### config.mk
export PLATFORM = asap7
export DESIGN_NAME = sample_axis_packer
export DESIGN_NICKNAME = d
export VERILOG_FILES = /design/src/rtl/sample_axis_packer.sv
export SDC_FILE = /design/constraint.sdc
export NUM_CORES = 1
export LEC_CHECK = 0
export BUFFER_PORTS_ARGS = -buffer_cell BUFx2_ASAP7_75t_R
export CAP_MARGIN = 10
export CORE_MARGIN = 1
export CORE_UTILIZATION = 44
export CORNER = BC
export CTS_CLUSTER_DIAMETER = 5
export CTS_CLUSTER_SIZE = 16
export DETAILED_ROUTE_END_ITERATION = 8
export PLACE_DENSITY_LB_ADDON = 0.2
export REMOVE_ABC_BUFFERS = 1
export SLEW_MARGIN = 25
export SYNTH_ARGS = -nofsm -noshare
export SYNTH_HDL_FRONTEND = slang
export SYNTH_SLANG_ARGS = --single-unit
### constraint.sdc
# times in ps, capacitances in fF
create_clock -name ACLK -period 276 [get_ports ACLK]
set_input_delay 0 -clock ACLK [delete_from_list [all_inputs] [get_ports ACLK]]
set_output_delay 0 -clock ACLK [all_outputs]
set_load 1 [all_outputs]
### src/rtl/sample_axis_packer.sv
// sample_axis_packer
//   Packs single-cycle sample strobes into an AXI4-Stream master. Samples are
//   buffered in a small synchronous FIFO. A one-word output register presents
//   them to the AXI DMA S2MM channel. TLAST is asserted every C_PACKET_LEN beats.
//
// Ports
//   ACLK, ARESET             clock (rising edge), async active-high reset
//   enable                   accept samples when high; low clears sticky flags
//   sample_data, data_valid  sample word and its one-cycle strobe
//   M_AXIS_T*                AXI4-Stream master (TDATA/TVALID/TREADY/TLAST)
//   overflow                 sticky: a sample arrived while the FIFO was full
//   fifo_level               registered FIFO occupancy, 0..C_FIFO_DEPTH
//   seq_error, seq_err_count sequence-gap monitor outputs
//
// Optional feature
//   Define SAMPLE_AXIS_PACKER_SEQ_CHECK_EN to build the sequence-gap checker.
//   Without it, seq_error and seq_err_count are tied to zero.
module sample_axis_packer #(
  parameter int C_M_AXIS_DATA_WIDTH = 32,
  parameter int C_PACKET_LEN        = 256,
  parameter int C_FIFO_DEPTH        = 16
) (
  input  logic                             ACLK,
  input  logic                             ARESET,
  input  logic                             enable,
  input  logic [C_M_AXIS_DATA_WIDTH-1:0]   sample_data,
  input  logic                             data_valid,
  output logic [C_M_AXIS_DATA_WIDTH-1:0]   M_AXIS_TDATA,
  output logic                             M_AXIS_TVALID,
  input  logic                             M_AXIS_TREADY,
  output logic                             M_AXIS_TLAST,
  output logic                             overflow,
  output logic [$clog2(C_FIFO_DEPTH):0]    fifo_level,
  output logic                             seq_error,
  output logic [15:0]                      seq_err_count
);

  localparam int AW = $clog2(C_FIFO_DEPTH);
  localparam int BW = (C_PACKET_LEN > 1) ? $clog2(C_PACKET_LEN) : 1;
  localparam logic [BW-1:0] LAST_BEAT  = BW'(C_PACKET_LEN - 1);
  localparam logic [AW:0]   FULL_LEVEL = (AW+1)'(C_FIFO_DEPTH);

  typedef enum logic {ST_EMPTY = 1'b0, ST_FULL = 1'b1} state_t;

  logic [C_M_AXIS_DATA_WIDTH-1:0] mem_q [C_FIFO_DEPTH];
  logic [AW-1:0]                  wr_ptr_q, wr_ptr_d, rd_ptr_q, rd_ptr_d;
  logic [AW:0]                    level_q, level_d;
  state_t                         state_q, state_d;
  logic [C_M_AXIS_DATA_WIDTH-1:0] tdata_q, tdata_d;
  logic                           tlast_q, tlast_d;
  logic [BW-1:0]                  beat_q, beat_d;
  logic                           overflow_q, overflow_d;

  logic fifo_full_s, fifo_empty_s, push_s, load_s, handshake_s;

  // Fullness uses the registered level, so a pop in the same cycle cannot make room.
  assign fifo_full_s  = (level_q == FULL_LEVEL);
  assign fifo_empty_s = (level_q == '0);
  assign push_s       = data_valid & enable & ~fifo_full_s;
  assign handshake_s  = (state_q == ST_FULL) & M_AXIS_TREADY;
  // Refill the output register whenever it is empty or being consumed this cycle.
  assign load_s       = ~fifo_empty_s & ((state_q == ST_EMPTY) | handshake_s);

  // FIFO storage write port.
  always_ff @(posedge ACLK) begin
    if (push_s) begin
      mem_q[wr_ptr_q] <= sample_data;
    end
  end

  // Output-stage state register.
  always_ff @(posedge ACLK or posedge ARESET) begin
    if (ARESET) begin
      state_q <= ST_EMPTY;
    end else begin
      state_q <= state_d;
    end
  end

  // Output-stage next-state logic.
  always_comb begin
    state_d = state_q;
    case (state_q)
      ST_EMPTY: state_d = fifo_empty_s ? ST_EMPTY : ST_FULL;
      ST_FULL:  state_d = (handshake_s && fifo_empty_s) ? ST_EMPTY : ST_FULL;
      default:  state_d = ST_EMPTY;
    endcase
  end

  // Output-stage datapath: pointers, level, beat counter, presented word.
  always_comb begin
    wr_ptr_d   = wr_ptr_q;
    rd_ptr_d   = rd_ptr_q;
    level_d    = level_q;
    beat_d     = beat_q;
    tdata_d    = tdata_q;
    tlast_d    = tlast_q;
    overflow_d = overflow_q;

    if (push_s) begin
      wr_ptr_d = wr_ptr_q + 1'b1;
    end else begin
      wr_ptr_d = wr_ptr_q;
    end

    case ({push_s, load_s})
      2'b10:   level_d = level_q + 1'b1;
      2'b01:   level_d = level_q - 1'b1;
      default: level_d = level_q;
    endcase

    if (handshake_s) begin
      beat_d = (beat_q == LAST_BEAT) ? '0 : beat_q + 1'b1;
    end else begin
      beat_d = beat_q;
    end

    // The word being loaded is presented with the post-handshake beat count.
    if (load_s) begin
      rd_ptr_d = rd_ptr_q + 1'b1;
      tdata_d  = mem_q[rd_ptr_q];
      tlast_d  = (beat_d == LAST_BEAT);
    end else if (handshake_s) begin
      tlast_d  = 1'b0;
    end else begin
      tlast_d  = tlast_q;
    end

    if (!enable) begin
      overflow_d = 1'b0;
    end else if (data_valid && fifo_full_s) begin
      overflow_d = 1'b1;
    end else begin
      overflow_d = overflow_q;
    end
  end

  // Datapath registers.
  always_ff @(posedge ACLK or posedge ARESET) begin
    if (ARESET) begin
      wr_ptr_q   <= '0;
      rd_ptr_q   <= '0;
      level_q    <= '0;
      beat_q     <= '0;
      tdata_q    <= '0;
      tlast_q    <= 1'b0;
      overflow_q <= 1'b0;
    end else begin
      wr_ptr_q   <= wr_ptr_d;
      rd_ptr_q   <= rd_ptr_d;
      level_q    <= level_d;
      beat_q     <= beat_d;
      tdata_q    <= tdata_d;
      tlast_q    <= tlast_d;
      overflow_q <= overflow_d;
    end
  end

  assign M_AXIS_TVALID = (state_q == ST_FULL);
  assign M_AXIS_TDATA  = tdata_q;
  assign M_AXIS_TLAST  = tlast_q;
  assign overflow      = overflow_q;
  assign fifo_level    = level_q;

`ifdef SAMPLE_AXIS_PACKER_SEQ_CHECK_EN
  logic [C_M_AXIS_DATA_WIDTH-1:0] seq_expect_q, seq_expect_d;
  logic                           seq_seeded_q, seq_seeded_d;
  logic                           seq_error_q, seq_error_d;
  logic [15:0]                    seq_cnt_q, seq_cnt_d;

  // Sequence checker; dropped samples are checked too, and enable low forces a reseed.
  always_comb begin
    seq_expect_d = seq_expect_q;
    seq_seeded_d = seq_seeded_q;
    seq_error_d  = seq_error_q;
    seq_cnt_d    = seq_cnt_q;
    if (!enable) begin
      seq_seeded_d = 1'b0;
      seq_error_d  = 1'b0;
    end else if (data_valid) begin
      seq_expect_d = sample_data + 1'b1;
      seq_seeded_d = 1'b1;
      if (seq_seeded_q && (sample_data != seq_expect_q)) begin
        seq_error_d = 1'b1;
        seq_cnt_d   = (seq_cnt_q == 16'hFFFF) ? seq_cnt_q : seq_cnt_q + 16'd1;
      end else begin
        seq_error_d = seq_error_q;
      end
    end else begin
      seq_seeded_d = seq_seeded_q;
    end
  end

  // Sequence checker registers.
  always_ff @(posedge ACLK or posedge ARESET) begin
    if (ARESET) begin
      seq_expect_q <= '0;
      seq_seeded_q <= 1'b0;
      seq_error_q  <= 1'b0;
      seq_cnt_q    <= 16'h0000;
    end else begin
      seq_expect_q <= seq_expect_d;
      seq_seeded_q <= seq_seeded_d;
      seq_error_q  <= seq_error_d;
      seq_cnt_q    <= seq_cnt_d;
    end
  end

  assign seq_error     = seq_error_q;
  assign seq_err_count = seq_cnt_q;
`else
  assign seq_error     = 1'b0;
  assign seq_err_count = 16'h0000;
`endif

endmodule

==> metrics.txt, run 1 <==
GP Congestion=0.5473; Synth top area share=39.54%; CTS Hold Buffers Added=216; final-report hold violation count=0; dominant synthesized flop cell=DFFHQNx1; H-tree Lvls=3; Reg power frac=36.0%; CP Class=reg2reg; die span in x=31.30 um; first-pass GRT wire length=12.93 mm; insertion delay to the later sink of the worst-skew pair=81 ps; DRC viols=0; Post-DRT Antenna Nets=0; R2R setup slack=8 ps; Synth Instances=2722; Setup Buffers After CTS=0; CP bufs+invs=2; Synth area leaders=DFFHQNx1, AO21x1, NOR2x1; mean post-synth cell area=0.1387 um2; Die ar.=979.4 um2; Syn. warnings=1; routed wire length per instance=2.557 um; outcome=completed; vias in the first global route=23482; Fmax=3735 MHz; Net count, final=3040; Clock Path Buffers=3; Synth Cell Area=377.6 um2; Multi-input gate area=174.4 um2; hold_ws=7.079 ps; Crit Path Max Fanout=22; critical path's top delay family=simple AND/OR/NAND/NOR gates; crit path from=fifo_level[3]; Hold Startpoint=M_AXIS_TREADY; Initial DRT Pass Iterations=4; Yosys cell types=40; vias post-DR=25529; total gr overflow=0; Seq cells post-synth=568; sequential cell area fraction in the yosys report=45.16%; CTS buffer count=93; number of max-cap violations=0; Slew @ Worst Pin=129.1 ps; Async S/R FF share, synth=9.859%; Slew Limit Fails=0; Pint=14.24 mW; Reg2Reg Launch Point=fifo_level[3]; RSZ-0062 raised after global routing=false; Worst R2R End=mem_q[1][8]; post-synth top area cell=DFFHQNx1; clock sink count=568; setup_tns=0 ps; Lkg Pwr=266.5 nW; TritonCTS clock tree=built; Fillers=4111; combinational power share=35.3%; register area=170.5 um2; worst slack, placed=28.61 ps; Die H=31.30 um; WP data arrival=338 ps; most frequent cell after synthesis=DFFHQNx1; crit end category=register; Power Density=46390 nW/um2; critical-path cell list=AND4x2 -> NAND2x1 -> AND4x2 -> BUFx3 -> NOR2x1 -> AO21x1 -> BUFx2; initial drt markers=720; Post-CTS Resized=0; core area=853.5 um2; Area growth, synth to finish=15.16%; Rows=108; Top Ports=94; Hold Crit Class=in2reg; Total Routing Usage GR=10.42%; worst-case reg-to-reg path depth=7; power share of the clock group=28.8%; Post-DP HPWL=4.859 mm; Worst path max stage delay=48 ps; Setup crit start kind=register; hold endpoint=beat_q[0]; overall power=20.17 mW; Net Sw Frac=29.43%; hold-critical path depth=8; Switch Pwr=5.937 mW; routed vias/inst=7.614; layout cell share with drive strength beyond 1=38.48%; slew margin rel.=59.66%; drt total wl=8.573 mm; skew final=10.00 ps; number of port buffers=76; most frequent cells after synthesis=DFFHQNx1, AO21x1, NOR2x1, AND2x2, AO21x2; Worst-path clk slew=9 ps; Setup Viol. Count Final=0; Peak VDD IR=0.01541 V; post-route minimum period=267.8 ps; worst path required time=347 ps; largest net degree at the start of global routing=137; starting density of the core=44.25%; Worst Slack Setup Final=8.230 ps; CP most frequent cell=AND4x2; number of diodes=0; root buffer cell=BUFx8; Tcrit/Tclk final=97.02%; slowest CP cell=DFFASRHQNx1
sequential cells by signal (all words and copies together), names as in the netlist:
name / count
beat_q: 8
M_AXIS_TLAST: 1
M_AXIS_TVALID: 1
overflow: 1
rd_ptr_q: 4
M_AXIS_TDATA: 32
fifo_level: 5
wr_ptr_q: 4
mem_q: 512
layout make-up:
type / count / area share, %
inverters: 86 / 0.8784
flip-flops and latches: 568 / 39.21
clock inverters: 50 / 1.572
multi-input cells: 1801 / 40.10
well taps: 271 / 1.817
clock buffers: 125 / 8.412
repair buffers: 379 / 7.275
tie cells: 73 / 0.7342
cells by family (layout without fill, tap and decap cells):
family / Yosys count / after routing / share of synthesized area [%]
AO/OA/AOI/OAI: 948 / 948 / 25.90
XOR/XNOR: 17 / 17 / 0.7220
adder cells (fa/ha/maj): 1 / 1 / 0.05405
buffers and inverters: 351 / 640 / 8.675
flip-flops: 568 / 568 / 45.16
other: 2 / 73 / 0.02317
AND/OR/NAND/NOR: 835 / 835 / 19.47
cell usage in the layout (no fill, tap or decap), drive strengths merged, types with 32 or more instances in the layout:
cell       netlist  final
AO21           712    712
DFFHQN         512    512
BUF            265    504
NOR2           456    456
AND2           273    273
INV             86    129
AO221          128    128
NAND2           71     71
OA21            67     67
DFFASRHQN       56     56
TIEHI            1     56
OA222           32     32
metal layers:
layer  track usage [%]  routed length, um  up-vias
M1                   -                  -     9733
M2               26.08               3565    14198
M3               20.66               4017     1422
M4               2.107                807      176
M5               1.991                182        0
M6                   0                  0        0
M7                   0                  0        -
how the worst max path moves through the flow:
stage	slack, ps	cells past startpoint	endpoint
finish	8	7	mem_q[1][8]
CTS	19	7	mem_q[2][14]
global route	4	7	mem_q[1][8]
floorplan	-1290	5	M_AXIS_TDATA[10]
detailed placement	29	8	fifo_level[4]
global placement	25	8	fifo_level[4]
per-stage QoR:
| step | area (um2) | std cells | util [%] |
|---|---|---|---|
| 4_1_cts | 434.9 | 3353 | 50.96 |
| 6_report | 434.9 | 3353 | 50.96 |
| 3_5_place_dp | 375.7 | 2962 | 44.02 |
| 5_1_grt | 434.9 | 3353 | 50.96 |
| 3_3_place_gp | 375.7 | 2962 | 44.02 |
| 2_1_floorplan | 351.8 | 2528 | - |
tightest hold or removal path, cell delays in order:
cell and delay (ps):
BUFx2 10, BUFx2 12, BUFx2 11, BUFx2 11, BUFx2 11, BUFx2 15
NAND2x1 9, XOR2x2 20
power by group through the flow:
stage / Sequential, mW / Combinational [mW] / Clock, mW
5_1_grt: 7.34 / 7.42 / 5.97
6_report: 7.25 / 7.12 / 5.80
3_3_place_gp: 7.31 / 6.85 / 0
4_1_cts: 7.25 / 7.09 / 5.84
2_1_floorplan: 7.29 / 5.43 / 0
3_5_place_dp: 7.32 / 6.90 / 0
Power figures use the tool's default switching activity.
==> run 2: changes to the inputs <==
--- a/config.mk
+++ b/config.mk
@@ -8,7 +8,7 @@
 export BUFFER_PORTS_ARGS = -buffer_cell BUFx2_ASAP7_75t_R
 export CAP_MARGIN = 10
 export CORE_MARGIN = 1
-export CORE_UTILIZATION = 44
+export CORE_UTILIZATION = 62
 export CORNER = BC
 export CTS_CLUSTER_DIAMETER = 5
 export CTS_CLUSTER_SIZE = 16
==> run 2 against run 1 <==
Highest routed layer is now M7. First-iteration DRC count is 3.6% higher. Critical endpoint is now M_AXIS_TDATA[28]. Cell area is 3.8% lower. Non-clock buffer count is 49 lower. Final cell count is 5.5% lower. Sequential power hardly changed. The run now ends with setup timing unresolved.
==> metrics.txt, run 2 (synthesis results as in run 1) <==
outcome=finished, violations left; failing checks=setup timing; Worst-path clk slew=10 ps; GR Util M3=26.40%; Worst path max stage delay=60 ps; Clock Path Buffers=3; Area growth, synth to finish=10.82%; post-route minimum period=288.3 ps; routed wire length per instance=2.475 um; drt total wl=7.843 mm; layout cell share with drive strength beyond 1=36.49%; Net count, final=2969; CP bufs+invs=3; Post-DRT Antenna Nets=0; first-pass GRT wire length=12.18 mm; Slew @ Worst Pin=228.1 ps; Crit Path Max Fanout=136; starting density of the core=62.42%; GP Congestion=0.5802; Top Ports=94; CP Class=reg2reg; max FFs per register=512; Setup crit start kind=register; critical-path cell list=INVx3 -> BUFx24 -> AO21x1 -> AO221x1 -> OA222x2 -> INVx1; slowest CP cell=DFFASRHQNx1; register area=170.5 um2; Fmax=3468 MHz; M4 Use GR=2.973%; slew margin rel.=28.72%; number of max-cap violations=0; Setup Viol. Count Final=9; vias post-DR=25077; H-tree Lvls=3; root buffer cell=BUFx8; Total Routing Usage GR=13.18%; skew final=7.217 ps; Post-DP HPWL=4.388 mm; Hold Crit Class=in2async; post-route cell area=418.5 um2; Fillers=2889; routed vias/inst=7.913; number of diodes=0; grt peak-use layer=M2; Power Density=44630 nW/um2; Slew Limit Fails=0; Post-CTS Resized=0; RSZ-0062 raised after global routing=false; Tcrit/Tclk final=104.5%; Initial DRT Pass Iterations=6; insertion delay to the later sink of the worst-skew pair=75 ps; Peak VDD IR=0.01786 V; Area after DPL=372.4 um2; TritonCTS clock tree=built; Setup Buffers After CTS=0; most frequent cells in the layout=DFFHQNx1, AO21x1, NOR2x1, AND2x2, BUFx2; number of port buffers=76; Die ar.=711.8 um2; clock sink count=568; grt M2 use=32.47%; critical path's top delay family=compound AO/OA/AOI/OAI gates; Final Util=69.17%; vias in the first global route=23169; initial drt markers=746; CTS buffer count=71; Die H=26.68 um; core area=605.0 um2; Rows=91; WP data arrival=344 ps; CTS Hold Buffers Added=182; die span in x=26.68 um; crit end category=register; largest net degree at the start of global routing=137; most common cell after layout, fill and taps aside=DFFHQNx1; Multi-input gate area=174.4 um2; largest reg by FF count=mem_q; Lkg Pwr=253.0 nW; final-report hold violation count=0; Worst Slack Setup Final=-12.32 ps; DRC viols=0; worst path required time=332 ps; total gr overflow=0
==> run 2: cell count changes in the layout (fill, tap and decap cells not counted), moves of 4 or more <==
cell and change:
INVx6 -5, BUFx24 -7, INVx4 -5, BUFx3 -20
INVx3 -9, BUFx6f +4, BUFx16f -20, BUFx2 -32
CKINVDCx5p33 +5, CKINVDCx6p67 +4, INVx5 -8
==> run 2: final timing paths <==
path	startpoint	endpoint	slack [ps]	cells after the start
max	rd_ptr_q[0]	M_AXIS_TDATA[28]	-12	6
min	ARESET	M_AXIS_TDATA[9]	1	7
min in group ACLK	sample_data[0]	mem_q[8][0]	5	6
max reg2reg	rd_ptr_q[0]	M_AXIS_TDATA[28]	-12	6
min reg2reg	mem_q[7][24]	mem_q[7][24]	45	2
max in group asynchronous	ARESET	M_AXIS_TDATA[21]	231	7
==> run 2: routing by layer <==
layer / wire length, um / up-vias / part of all wire (%)
M4: 950 / 191 / 12
M3: 3751 / 1630 / 48
M2: 2958 / 13683 / 38
M5: 175 / 4 / 2.2
M6: 5 / 2 / 0.064
M7: 2 / - / 0.026
M1: - / 9567 / -
==> run 2: worst min-delay path: stages <==
cell and delay (ps):
BUFx2 10, BUFx2 12, BUFx2 12, BUFx2 12
BUFx2 13, INVx2 9, BUFx6f 25
==> run 2: final cells by class <==
cell class / count / area share, %
well taps: 182 / 1.268
repair buffers: 330 / 6.794
inverters: 86 / 0.9128
multi-input cells: 1801 / 41.66
clock inverters: 33 / 1.568
tie cells: 73 / 0.7630
clock buffers: 96 / 6.282
flip-flops and latches: 568 / 40.75
==> run 2: through the flow <==
stage / setup TNS, ps / std cells / power (mW) / worst slack, ps / hold slack, ps
final: -74.40 / 3169 / 18.68 / -12.32 / 1.087
after global routing: 0 / 3169 / 19.16 / 5.723 / 1.376
after CTS: 0 / 3169 / 18.64 / 14.84 / 0.1392
after detailed placement: 0 / 2858 / 14.16 / 17.20 / 19.53
after global placement: 0 / 2858 / 14.07 / 20.22 / 19.36
after floorplan: -58798 / 2528 / 12.71 / -1290 / 2.272
==> run 2: report_power, final <==
part	internal [mW]	leakage [nW]	total, mW	switching [mW]
registers	6.09	81.1	7.25	1.16
logic	4.23	143	7.09	2.86
clock network	2.75	29.1	4.34	1.59
total	13.1	253	18.7	5.61
==> run 3: changes to the inputs <==
--- a/config.mk
+++ b/config.mk
@@ -14,6 +14,7 @@
 export CTS_CLUSTER_SIZE = 16
 export DETAILED_ROUTE_END_ITERATION = 8
 export PLACE_DENSITY_LB_ADDON = 0.2
+export RECOVER_POWER = 25
 export REMOVE_ABC_BUFFERS = 1
 export SLEW_MARGIN = 25
 export SYNTH_ARGS = -nofsm -noshare
==> run 3 against run 2 <==
The flow still finishes with violations (setup timing). Sequential cell count stayed put. Critical path type unchanged. Maximum frequency is 3.4% higher. Via count is 0.14% lower. Count of clock-buffer cells in the layout stayed put. Critical endpoint unchanged. Non-clock buffer count stayed put. First-iteration DRC count is 1.5% lower. Die area stayed put. Worst hold slack better by 4.3 ps. Clock skew hardly changed. Wire length is 0.13% lower. Combinational power hardly changed. Sequential share of layout area hardly changed.
==> metrics.txt, run 3 (synthesis results as in run 1) <==
outcome=finished, violations left; failing checks=setup timing; Rows=91; number of diodes=0; vias post-DR=25042; largest reg by FF count=mem_q; skew final=7.173 ps; Worst path max stage delay=60 ps; Fmax=3585 MHz; number of port buffers=76; Setup Viol. Count Final=4; RSZ-0062 raised after global routing=false; WP data arrival=335 ps; insertion delay to the later sink of the worst-skew pair=75 ps; Slew Limit Fails=0; Top Ports=94; Initial DRT Pass Iterations=4; routed wire length per instance=2.472 um; wire length on M3=3.742 mm; Peak VDD IR=0.01784 V; max FFs per register=512; Tcrit/Tclk final=101.1%; most frequent cells in the layout=DFFHQNx1, AO21x1, NOR2x1, AND2x2, BUFx2; overall power=18.67 mW; crit end category=register; H-tree Lvls=3; first-pass GRT wire length=12.18 mm; total gr overflow=0; CP Class=reg2reg; critical-path cell list=INVx3 -> BUFx24 -> AO21x1 -> AO221x1 -> OA222x2 -> INVx1; R2R setup slack=-3 ps; Post-DP HPWL=4.388 mm; Lkg Pwr=252.2 nW; Clock Path Buffers=3; root buffer cell=BUFx8; Area growth, synth to finish=10.70%; Setup crit start kind=register; Setup Buffers After CTS=0; slew margin rel.=35.80%; Die ar.=711.8 um2; register area=170.5 um2; most common cell after layout, fill and taps aside=DFFHQNx1; hold-critical path depth=6; core area=605.0 um2; Area after DPL=372.4 um2; Total Routing Usage GR=13.18%; GR Util M3=26.40%; Multi-input gate area=174.3 um2; post-route cell area=418.0 um2; number of max-cap violations=0; starting density of the core=62.42%; Die H=26.68 um; Fillers=2897; largest net degree at the start of global routing=137; Crit Path Max Fanout=136; worst-case reg-to-reg path depth=6; Hold Crit Class=in2reg; WL M2=2.937 mm; grt peak-use layer=M2; layout cell share with drive strength beyond 1=36.39%; Power Density=44650 nW/um2; CTS buffer count=71; vias in the first global route=23169; routed vias/inst=7.902; Worst-path clk slew=10 ps; M4 Use GR=2.973%; Post-DRT Antenna Nets=0; WL M4=962 um; Worst R2R End=M_AXIS_TDATA[28]; clock sink count=568; Slew @ Worst Pin=205.4 ps; DRC viols=0; Worst Setup EP=M_AXIS_TDATA[28]; Hold Startpoint=sample_data[0]; Worst Slack Setup Final=-2.969 ps; final-report hold violation count=0; initial drt markers=735; GP Congestion=0.5802; slowest CP cell=DFFASRHQNx1; grt M2 use=32.47%; crit path from=rd_ptr_q[0]; Net count, final=2969; post-route minimum period=279.0 ps; Reg2Reg Launch Point=rd_ptr_q[0]; TritonCTS clock tree=built; die span in x=26.68 um; worst path required time=332 ps; drt total wl=7.833 mm
run 3: cell count changes in the layout (fill, tap and decap cells not counted), moves of 2 or more:
cell / previous run / this run
BUFx2: 265 / 273
BUFx6f: 33 / 28
BUFx3: 35 / 32
INVx1: 83 / 85
INVx2: 2 / 0
run 3: worst min-delay path by stage:
stage	end	slack (ps)
after detailed placement	overflow	20
after floorplan	overflow	2
final	mem_q[8][0]	5
after CTS	M_AXIS_TDATA[5]	0.1
after global routing	mem_q[11][0]	3
after global placement	overflow	19
run 3: timing repair:
action,CTS,global route
endpoints found under the hold margin,588,0
hold buffers,182,0
resized for setup,0,0
run 3: area by class of cell:
type	instances	area share, %
tie	73	0.7638
inverter	86	0.9068
tap	182	1.270
clock inverter	33	1.569
multi-input combinational	1801	41.71
clock buffer	96	6.288
sequential	568	40.79
timing repair buffer	330	6.703
run 3: through the flow:
stage / util (%) / cells / TNS (ps) / hold slack [ps] / worst slack, ps
final: 69.10 / 3169 / -8.613 / 5.390 / -2.969
after global routing: 69.10 / 3169 / 0 / 2.980 / 5.727
after CTS: 69.17 / 3169 / 0 / 0.1392 / 14.84
after detailed placement: 61.55 / 2858 / 0 / 19.53 / 17.20
after global placement: 61.55 / 2858 / 0 / 19.36 / 20.22
after floorplan: - / 2528 / -58798 / 2.272 / -1290
run 3: report_power, final:
| part | switching (mW) | internal, mW |
|---|---|---|
| registers | 1.16 | 6.09 |
| logic | 2.86 | 4.22 |
| clock network | 1.59 | 2.75 |
run 3: metal layers:
metal / vias to the layer above / share of wire [%]
M2: 13659 / 37
M5: 2 / 2.4
M1: 9567 / -
M3: 1628 / 48
M4: 186 / 12
M7: - / 0
M6: 0 / 0.013
run 3: critical path, delay by kind of cell, from the launching register on:
| kind | cells | cell delay (ps) |
|---|---|---|
| compound gates | 3 | 87 |
| flops | 1 | 60 |
| buf+inv | 3 | 50 |
